<file path="config.mk">
export PLATFORM = ihp-sg13g2
export DESIGN_NAME = lms_err_cal_flat
export DESIGN_NICKNAME = d
export VERILOG_FILES = /design/src/rtl/lms_pkg.sv /design/src/rtl/lms_err_cal_if.sv /design/src/rtl/lms_tap_line.sv /design/src/rtl/lms_err_cal.sv /design/src/flat_wrapper.sv
export SDC_FILE = /design/constraint.sdc
export NUM_CORES = 2
export LEC_CHECK = 0
export ABC_AREA = 1
export BUFFER_PORTS_ARGS = -buffer_cell sg13g2_buf_2
export CAP_MARGIN = 5
export CORE_MARGIN = 20
export CORE_UTILIZATION = 54
export CTS_BUF_LIST = sg13g2_buf_8
export DETAILED_ROUTE_END_ITERATION = 16
export GPL_TIMING_DRIVEN = 0
export PLACE_DENSITY_LB_ADDON = 0.15
export SLEW_MARGIN = 15
export SYNTH_ARGS = -nofsm -noshare
export SYNTH_HDL_FRONTEND = slang
export SYNTH_SLANG_ARGS = --single-unit
</file>
<file path="constraint.sdc">
create_clock -name clk -period 10.8 [get_ports clk]
set_clock_uncertainty 0.15 [all_clocks]
set_input_delay 0.54 -clock clk [delete_from_list [all_inputs] [get_ports clk]]
set_output_delay 0.54 -clock clk [all_outputs]
set_load 0.02 [all_outputs]
</file>
<file path="src/rtl/lms_pkg.sv">
// Shared defaults and FSM state type for the LMS error-calculation stage.
package lms_pkg;

  localparam int DW_DEF     = 32;
  localparam int N_TAPS_DEF = 4;

  typedef enum logic [1:0] {
    IDLE = 2'd0,
    MAC  = 2'd1,
    ERR  = 2'd2,
    UPD  = 2'd3
  } lms_state_t;

endpackage : lms_pkg

</file>
<file path="src/rtl/lms_err_cal_if.sv">
// Sample handshake plus the weight/tap/error bus shared with the weight-update stage.
interface lms_err_cal_if
  import lms_pkg::*;
#(
  parameter int N_TAPS = N_TAPS_DEF,
  parameter int DW     = DW_DEF
);

  logic                 sample_valid;
  logic                 sample_ready;
  logic [DW-1:0]        x_in;
  logic [DW-1:0]        d_in;
  logic [N_TAPS*DW-1:0] weight_bus;
  logic [N_TAPS*DW-1:0] reff_bus;
  logic [DW-1:0]        y_out;
  logic [DW-1:0]        e;
  logic                 weight_cal_state;

  // master: sample source / weight-update side; slave: lms_err_cal
  modport master (
    output sample_valid, x_in, d_in, weight_bus,
    input  sample_ready, reff_bus, y_out, e, weight_cal_state
  );

  modport slave (
    input  sample_valid, x_in, d_in, weight_bus,
    output sample_ready, reff_bus, y_out, e, weight_cal_state
  );

endinterface : lms_err_cal_if

</file>
<file path="src/rtl/lms_tap_line.sv">
// Reference-sample delay line; reff[0] (lowest DW bits) holds the newest sample.
module lms_tap_line
  import lms_pkg::*;
#(
  parameter int N_TAPS = N_TAPS_DEF,
  parameter int DW     = DW_DEF
) (
  input  logic                 clk,
  input  logic                 rstn,
  input  logic                 shift_en,
  input  logic [DW-1:0]        x_in,
  output logic [N_TAPS*DW-1:0] reff_bus
);

  // NOTE: sequential state is always written with non-blocking assignments so
  // every register samples pre-edge values regardless of process ordering.
  always_ff @(posedge clk) begin
    if (!rstn) begin
      reff_bus <= '0;
    end else if (shift_en) begin
      reff_bus <= {reff_bus[(N_TAPS-1)*DW-1:0], x_in};
    end
  end

endmodule : lms_tap_line

</file>
<file path="src/rtl/lms_err_cal.sv">
// Filter output via one shared multiplier (one tap per cycle) and scaled error
// e = (d - y) >>> MU_SHIFT, with a one-cycle strobe to the weight-update stage.
module lms_err_cal
  import lms_pkg::*;
#(
  parameter int N_TAPS   = N_TAPS_DEF,
  parameter int DW       = DW_DEF,
  parameter int MU_SHIFT = 0
) (
  input  logic          clk,
  input  logic          rstn,
  lms_err_cal_if.slave  bus
);

  localparam int KW = (N_TAPS > 1) ? $clog2(N_TAPS) : 1;

  lms_state_t           state, next_state;
  logic [KW-1:0]        k;
  logic                 ready;
  logic                 accept;
  logic                 mac_last;
  logic [DW-1:0]        acc;
  logic [DW-1:0]        d_q;
  logic [DW-1:0]        w_sel;
  logic [DW-1:0]        r_sel;
  logic [DW-1:0]        prod;
  logic [DW-1:0]        diff;
  logic signed [DW-1:0] e_shift;
  logic [N_TAPS*DW-1:0] reff;
  logic [DW-1:0]        y_q;
  logic [DW-1:0]        e_q;
  logic                 upd_strobe;

  lms_tap_line #(
    .N_TAPS (N_TAPS),
    .DW     (DW)
  ) u_tap_line (
    .clk      (clk),
    .rstn     (rstn),
    .shift_en (accept),
    .x_in     (bus.x_in),
    .reff_bus (reff)
  );

  assign bus.sample_ready     = ready;
  assign bus.reff_bus         = reff;
  assign bus.y_out            = y_q;
  assign bus.e                = e_q;
  assign bus.weight_cal_state = upd_strobe;

  always_ff @(posedge clk) begin
    if (!rstn) begin
      state <= IDLE;
    end else begin
      state <= next_state;
    end
  end

  // NOTE: every always_comb output gets a default before the case so no path
  // leaves it unassigned, which would otherwise infer a latch.
  always_comb begin
    next_state = state;
    accept     = 1'b0;
    mac_last   = (k == KW'(N_TAPS - 1));
    case (state)
      IDLE: begin
        accept = ready && bus.sample_valid;
        if (accept) next_state = MAC;
      end
      MAC:     if (mac_last) next_state = ERR;
      ERR:     next_state = UPD;
      UPD:     next_state = IDLE;
      default: next_state = IDLE;
    endcase
  end

  // Products and sums are kept to DW bits: the low half of a two's-complement
  // product is sign-agnostic, and everything wraps modulo 2^DW.
  always_comb begin
    w_sel   = bus.weight_bus[int'(k)*DW +: DW];
    r_sel   = reff[int'(k)*DW +: DW];
    prod    = w_sel * r_sel;
    diff    = d_q - acc;
    e_shift = $signed(diff) >>> MU_SHIFT;
  end

  always_ff @(posedge clk) begin
    if (!rstn) begin
      ready      <= 1'b0;
      k          <= '0;
      acc        <= '0;
      d_q        <= '0;
      y_q        <= '0;
      e_q        <= '0;
      upd_strobe <= 1'b0;
    end else begin
      // Registered so the block stays not-ready during reset and for the
      // first edge after it is released.
      ready      <= (next_state == IDLE);
      upd_strobe <= (state == ERR);
      case (state)
        IDLE: begin
          if (accept) begin
            d_q <= bus.d_in;
            acc <= '0;
            k   <= '0;
          end
        end
        MAC: begin
          acc <= acc + prod;
          k   <= mac_last ? '0 : k + KW'(1);
        end
        ERR: begin
          y_q <= acc;
          e_q <= e_shift;
        end
        default: ;
      endcase
    end
  end

endmodule : lms_err_cal
</file>
<file path="src/flat_wrapper.sv">
// flat-port wrapper written by rule: the top's interface ports become plain ports
module lms_err_cal_flat import lms_pkg::*;
#(
  parameter int N_TAPS   = N_TAPS_DEF,
  parameter int DW       = DW_DEF,
  parameter int MU_SHIFT = 0
)
  (clk, rstn, bus_sample_valid, bus_x_in, bus_d_in, bus_weight_bus, bus_sample_ready, bus_reff_bus, bus_y_out, bus_e, bus_weight_cal_state);
  lms_err_cal_if #(.N_TAPS(N_TAPS), .DW(DW)) bus_i ();
  input  logic clk;
  input  logic rstn;
  input wire logic [$bits(bus_i.sample_valid)-1:0] bus_sample_valid;
  input wire logic [$bits(bus_i.x_in)-1:0] bus_x_in;
  input wire logic [$bits(bus_i.d_in)-1:0] bus_d_in;
  input wire logic [$bits(bus_i.weight_bus)-1:0] bus_weight_bus;
  output wire logic [$bits(bus_i.sample_ready)-1:0] bus_sample_ready;
  output wire logic [$bits(bus_i.reff_bus)-1:0] bus_reff_bus;
  output wire logic [$bits(bus_i.y_out)-1:0] bus_y_out;
  output wire logic [$bits(bus_i.e)-1:0] bus_e;
  output wire logic [$bits(bus_i.weight_cal_state)-1:0] bus_weight_cal_state;
  assign bus_i.sample_valid = bus_sample_valid;
  assign bus_i.x_in = bus_x_in;
  assign bus_i.d_in = bus_d_in;
  assign bus_i.weight_bus = bus_weight_bus;
  assign bus_sample_ready = bus_i.sample_ready;
  assign bus_reff_bus = bus_i.reff_bus;
  assign bus_y_out = bus_i.y_out;
  assign bus_e = bus_i.e;
  assign bus_weight_cal_state = bus_i.weight_cal_state;
  lms_err_cal #(.N_TAPS(N_TAPS), .DW(DW), .MU_SHIFT(MU_SHIFT)) u_core (.clk(clk), .rstn(rstn), .bus(bus_i));
endmodule
</file>
## Yosys cells after proc, flatten, opt, wreduce, memory -nomap -nowiden

Cells that the tools add are included.

| operators by class | value |
|---|---|
| shift operators | 2 |
| reduce and logical (&&, ||, !) cells | 6 |
| add/subtract/negate cells | 3 |
| multipliers | 1 |
| muxes and demuxes | 9 |
| equal/unequal tests | 5 |

Operators by type and width:

| cell | count |
|---|---|
| $shiftx 128x8->32 | 2 |
| $pmux 32 s2 | 1 |
| $add 32x32->32 | 1 |
| $mul 32x32->32 | 1 |
| $mux 32 | 1 |
| $sub 32x32->32 | 1 |
| $mux 2 | 4 |
| $pmux 2 s4 | 1 |
| $eq 2x2->1 const B | 3 |
| $logic_not 2->1 | 2 |
| $pmux 2 s2 | 1 |
| $reduce_and 2->1 | 2 |
| $add 2x1->2 const B | 1 |
| $eq 2x1->1 const B | 1 |
| $ne 2x1->1 const B | 1 |
| $reduce_bool 2->1 | 1 |
| $logic_and 1x1->1 | 1 |
| $mux 1 | 1 |

| word-level totals | value |
|---|---|
| logic and storage cells | 35 |
| output and inout bits | 194 |
| flip-flop bits (word level) | 262 |

## Logic depth before layout (Yosys ltp)

| logic depth | value |
|---|---|
| depth after elaboration | 4 |
| gate-level depth with buffers | 60 |
| depth with buffers taken out | 56 |

## Modules after synthesis

Synthesis repeated with hierarchy kept, for this count alone.

| second synthesis, totals | value |
|---|---|
| cell total of the unflattened synthesis | 5595 |
| area total of the unflattened synthesis | 68302.7 um2 |

Modules (own cells, without submodules):

| module | seq. area each (um2) | times used | area each (um2) | cells an instance |
|---|---|---|---|---|
| lms_err_cal | 6564.5 | 1 | 53838.4 | 4750 |
| lms_tap_line | 6270.6 | 1 | 14464.4 | 845 |

## Worst setup path after synthesis

Ideal clock, no wire load.

| timing path | value |
|---|---|
| path kind | reg2reg |
| start point | register u_core.k[0] |
| end point | register u_core.acc[31] |
| setup time | 0.120 ns |
| cell stages (with the launch flop) | 43 |
| arrival | 4.100 ns |
| path slack | 6.429 ns |
| data required time | 10.530 ns |
| period minus slack after synthesis | 4.371 ns |
| path through | dfrbpq_1 -> buf_16 -> buf_16 -> buf_16 -> buf_16 -> buf_16 -> buf_8 -> buf_16 -> buf_16 -> a21oi_2 -> nor2b_2 -> buf_4 -> nor2_2 -> xor2_1 -> xor2_1 -> nand2b_1 -> nor2b_1 -> xnor2_1 -> (+7 left out) -> xor2_1 -> xor2_1 -> xor2_1 -> xor2_1 -> nor2_2 -> nor2_2 -> inv_4 -> nor2_1 -> nand3_1 -> nand2_2 -> nand2_2 -> nand2_2 -> nand3_1 -> nand2_2 -> nand2_2 -> nand2_2 -> nand3_1 -> a21oi_2 |

| on the way | value |
|---|---|
| cells in the longest elaborated chain, start to end | 4 |

RTL lines:

| what | RTL line | text |
|---|---|---|
| start: declaration | lms_err_cal.sv:18 | `logic [KW-1:0] k;` |
| start signal: assignment | lms_err_cal.sv:111 | `k <= mac_last ? '0 : k + KW'(1);` |
| $shiftx 128x8->32 (on tied branches) | lms_err_cal.sv:80, lms_err_cal.sv:81 |  |
| $mul 32x32->32 (*) | lms_err_cal.sv:82 | `prod = w_sel * r_sel;` |
| $add 32x32->32 (*) | lms_err_cal.sv:110 | `acc <= acc + prod;` |
| $pmux 32 s2 (*) | lms_err_cal.sv:101 | `case (state)` |
| end signal: assignment | lms_err_cal.sv:110 |  |
| end: declaration | lms_err_cal.sv:22 | `logic [DW-1:0] acc;` |

Every way passes the cells marked *; elsewhere a longest branch is shown, timed or not.
A chain may end at the register's enable or synchronous reset.

## Worst setup path after layout

Same ends and word-level chain as after synthesis.

==> impl_metrics.ini <==
[final_layout]
final_cell_area_sq_um = 70040
final_nets = 6305
area_growth_pct = 12.94
drive_above_1_share = 0.1530

[timing]
fin_crit_ps = 7979
rsz0062_at_grt = no
finalSetupTns_ps = 0
final_hold_viol_count = 0
fin_ws_ps = 2821
timing.final.crit_share = 0.7388
drv_fanout = 1
drv_slew = 0
worst_pin_slew_ps = 495.2
fmax_ghz = 0.1253
setup_viol = 0
slew_headroom = 0.8025

[die]
ioPinCount = 389
die_h_microns = 378.9
initial_core_util = 0.5509
fp.dieArea_sq_um = 143500
taps = 0
die_width_microns = 378.9
coreArea_sq_um = 112600
row_count = 88

[drt]
wl_metal3_microns = 78060
wl_metal2_microns = 79130
drc = 0
vias = 35780
antenna_left = 0
drt_iter0_markers = 2229
drt-total-wl_microns = 172200
wl_per_cell_microns = 28.15
viasPerCell = 5.848
drtPass1Iterations = 5
dr_wl_metal4_microns = 14210

[setup_path]
crit_family = buffers and inverters
critical_path_class = reg2reg
max_stage_delay_ps = 380
cp_max_fo = 8
reg2regPathDepth = 43
critPathLaunchType = register
critPathRequiredTime_ps = 10840
r2r-end = u_core.acc[31]
cpMostUsedCell = xor2_1
cp_num_buf_inv = 20
rrSetupSlack_ps = 2820
cpMaxStageDelayCell = buf_1
arrival_ps = 8020
rr_startpoint = u_core.k[0]
cp-end-kind = register

[min_path]
hold_start = u_core.bus.e[27]
holdPathStages = 2
hold_path.class = reg2reg
worst_hold_path.endpoint = u_core.bus.e[27]

[global_route]
antenna_found_initial = 0
grt-ovfl-total = 0
first_global_vias = 34010
grt_max_degree = 9
grt_pass1_wl_microns = 248100
grt_use_total = 0.1523

[synth]
syn_area_per_cell_sq_um = 11.87
synthFlopType = dfrbpq_1
yosysUniqueCellTypes = 36
syn_inst = 5222
synth_seq_cells = 262
ys_warn_count = 1
yosysSeqAreaShare = 0.2070
synth_area_sq_um = 62010

[placement]
port_buffers = 387
place_worst_setup_slack_ps = 2886
postPlaceCellArea_sq_um = 68830
dp.final_hpwl_microns = 151500
place_congestion = 0.5941

[cts]
post_cts_resized = 0
cts_tree = built
numCtsBuffers = 43
cts_setup_buffers = 0
hold_buffers = 0
root_buffer = buf_8
clk_pin_slew_ps = 40
clockBufferDepth = 3
htreeDepth = 3
clk_latency_ps = 320
clock_sinks = 262

[run]
cap_violations = 0

[run_status]
status = finished with violations
violations = max-fanout violations
[layer usage]
layer / up-vias / share of wire / global-route usage
Metal1: 18310 / - / -
Metal4: 40 / 0.082 / 0.01856
Metal5: - / 0.0048 / 0.001636
Metal3: 1392 / 0.45 / 0.2526
Metal2: 16040 / 0.46 / 0.3469
[how the worst max path moves through the flow]
| stage | start | to | slack, ps | depth (start not counted) |
|---|---|---|---|---|
| floorplan | u_core.k[0] | u_core.acc[31] | 6430 | 42 |
| global placement | u_core.k[1] | u_core.acc[31] | 5280 | 37 |
| detailed placement | u_core.k[0] | u_core.acc[31] | 2890 | 42 |
| CTS | u_core.k[0] | u_core.acc[31] | 2840 | 42 |
| global route | u_core.k[0] | u_core.acc[31] | 2280 | 43 |
| finish | u_core.k[0] | u_core.acc[31] | 2820 | 43 |
[synthesized netlist by cell type, types with 84 or more instances]
master    count  area share
a21o_1      109       0.022
a22oi_1     104       0.018
nand2_2     137       0.024
o21ai_1     395       0.058
nand3_1     224       0.033
nor2b_1     159       0.023
and2_1       84       0.012
xnor2_1     410       0.096
xor2_1      427        0.10
a21oi_1     472       0.069
nor2_1      591       0.069
nand2b_1    137       0.020
inv_1       445       0.039
buf_1       132       0.015
nand2_1     723       0.085
dfrbpq_1    262        0.21
[cell usage in the layout (no fill, tap or decap), types with 10 or more instances in the layout]
cell      Yosys  final
tiehi         1    262
xnor2_1     410    410
nor3_1       11     11
nor2b_1     159    159
nand2b_2     15     15
nor2b_2      29     29
nand2_1     723    723
nor2_1      591    591
a22oi_1     104    104
buf_16       32     32
xor2_1      427    427
and2_1       84     84
nand2_2     137    137
buf_4        42     42
nand3b_1     25     25
inv_2        29     29
buf_1       132    327
a21oi_1     472    472
nor2_2       73     73
o21ai_1     395    395
a221oi_1     10     10
inv_1       445    447
nand2b_1    137    137
buf_8        62    112
nand3_1     224    224
inv_4        12     13
dfrbpq_1    262    262
a21oi_2      20     20
a21o_1      109    109
buf_2        29    416
[tightest hold or removal path, stage by stage, from the launching register on]
cell,delay [ps]
dfrbpq_1,170
nand2_1,40
o21ai_1,40
[metrics by stage]
stage                     hold WS, ps  utilization  std cells
final                           137.7       0.6222       6119
after CTS                       140.4       0.6221       6118
after floorplan                 129.1            -       5483
after global routing            152.5       0.6221       6118
after global placement          127.3       0.5989       5870
after detailed placement        130.3       0.6115       6065
[sequential cells by signal (all words and copies together), names as in the netlist]
signal,flops
u_core.u_tap_line.reff_bus,128
u_core.bus.sample_ready,1
u_core.bus.y_out,32
u_core.bus.e,32
u_core.k,2
u_core.bus.weight_cal_state,1
u_core.state,2
u_core.d_q,32
u_core.acc,32
[area by class of cell]
| cell class | count | area, sq um |
|---|---|---|
| Antenna cell | 1 | 5.443 |
| Buffer | 297 | 4745 |
| Clock buffer | 50 | 1179 |
| Clock inverter | 3 | 21.77 |
| Fill cell | 6423 | 42530 |
| Inverter | 497 | 3012 |
| Multi-Input combinational cell | 4165 | 41410 |
| Sequential cell | 262 | 12840 |
| Tie cell | 262 | 1901 |
| Timing Repair Buffer | 582 | 4926 |
[cell families after synthesis]
family,synth area share
flip-flops,0.2070
AO/OA/AOI/OAI,0.1744
buffers and inverters,0.1251
AND/OR/NAND/NOR,0.2975
other,0.0001170
XOR/XNOR,0.1959
Power is left out: the tool's default activity adds up to more than one toggle a clock period on the data nets, which glitch-free logic cannot reach.
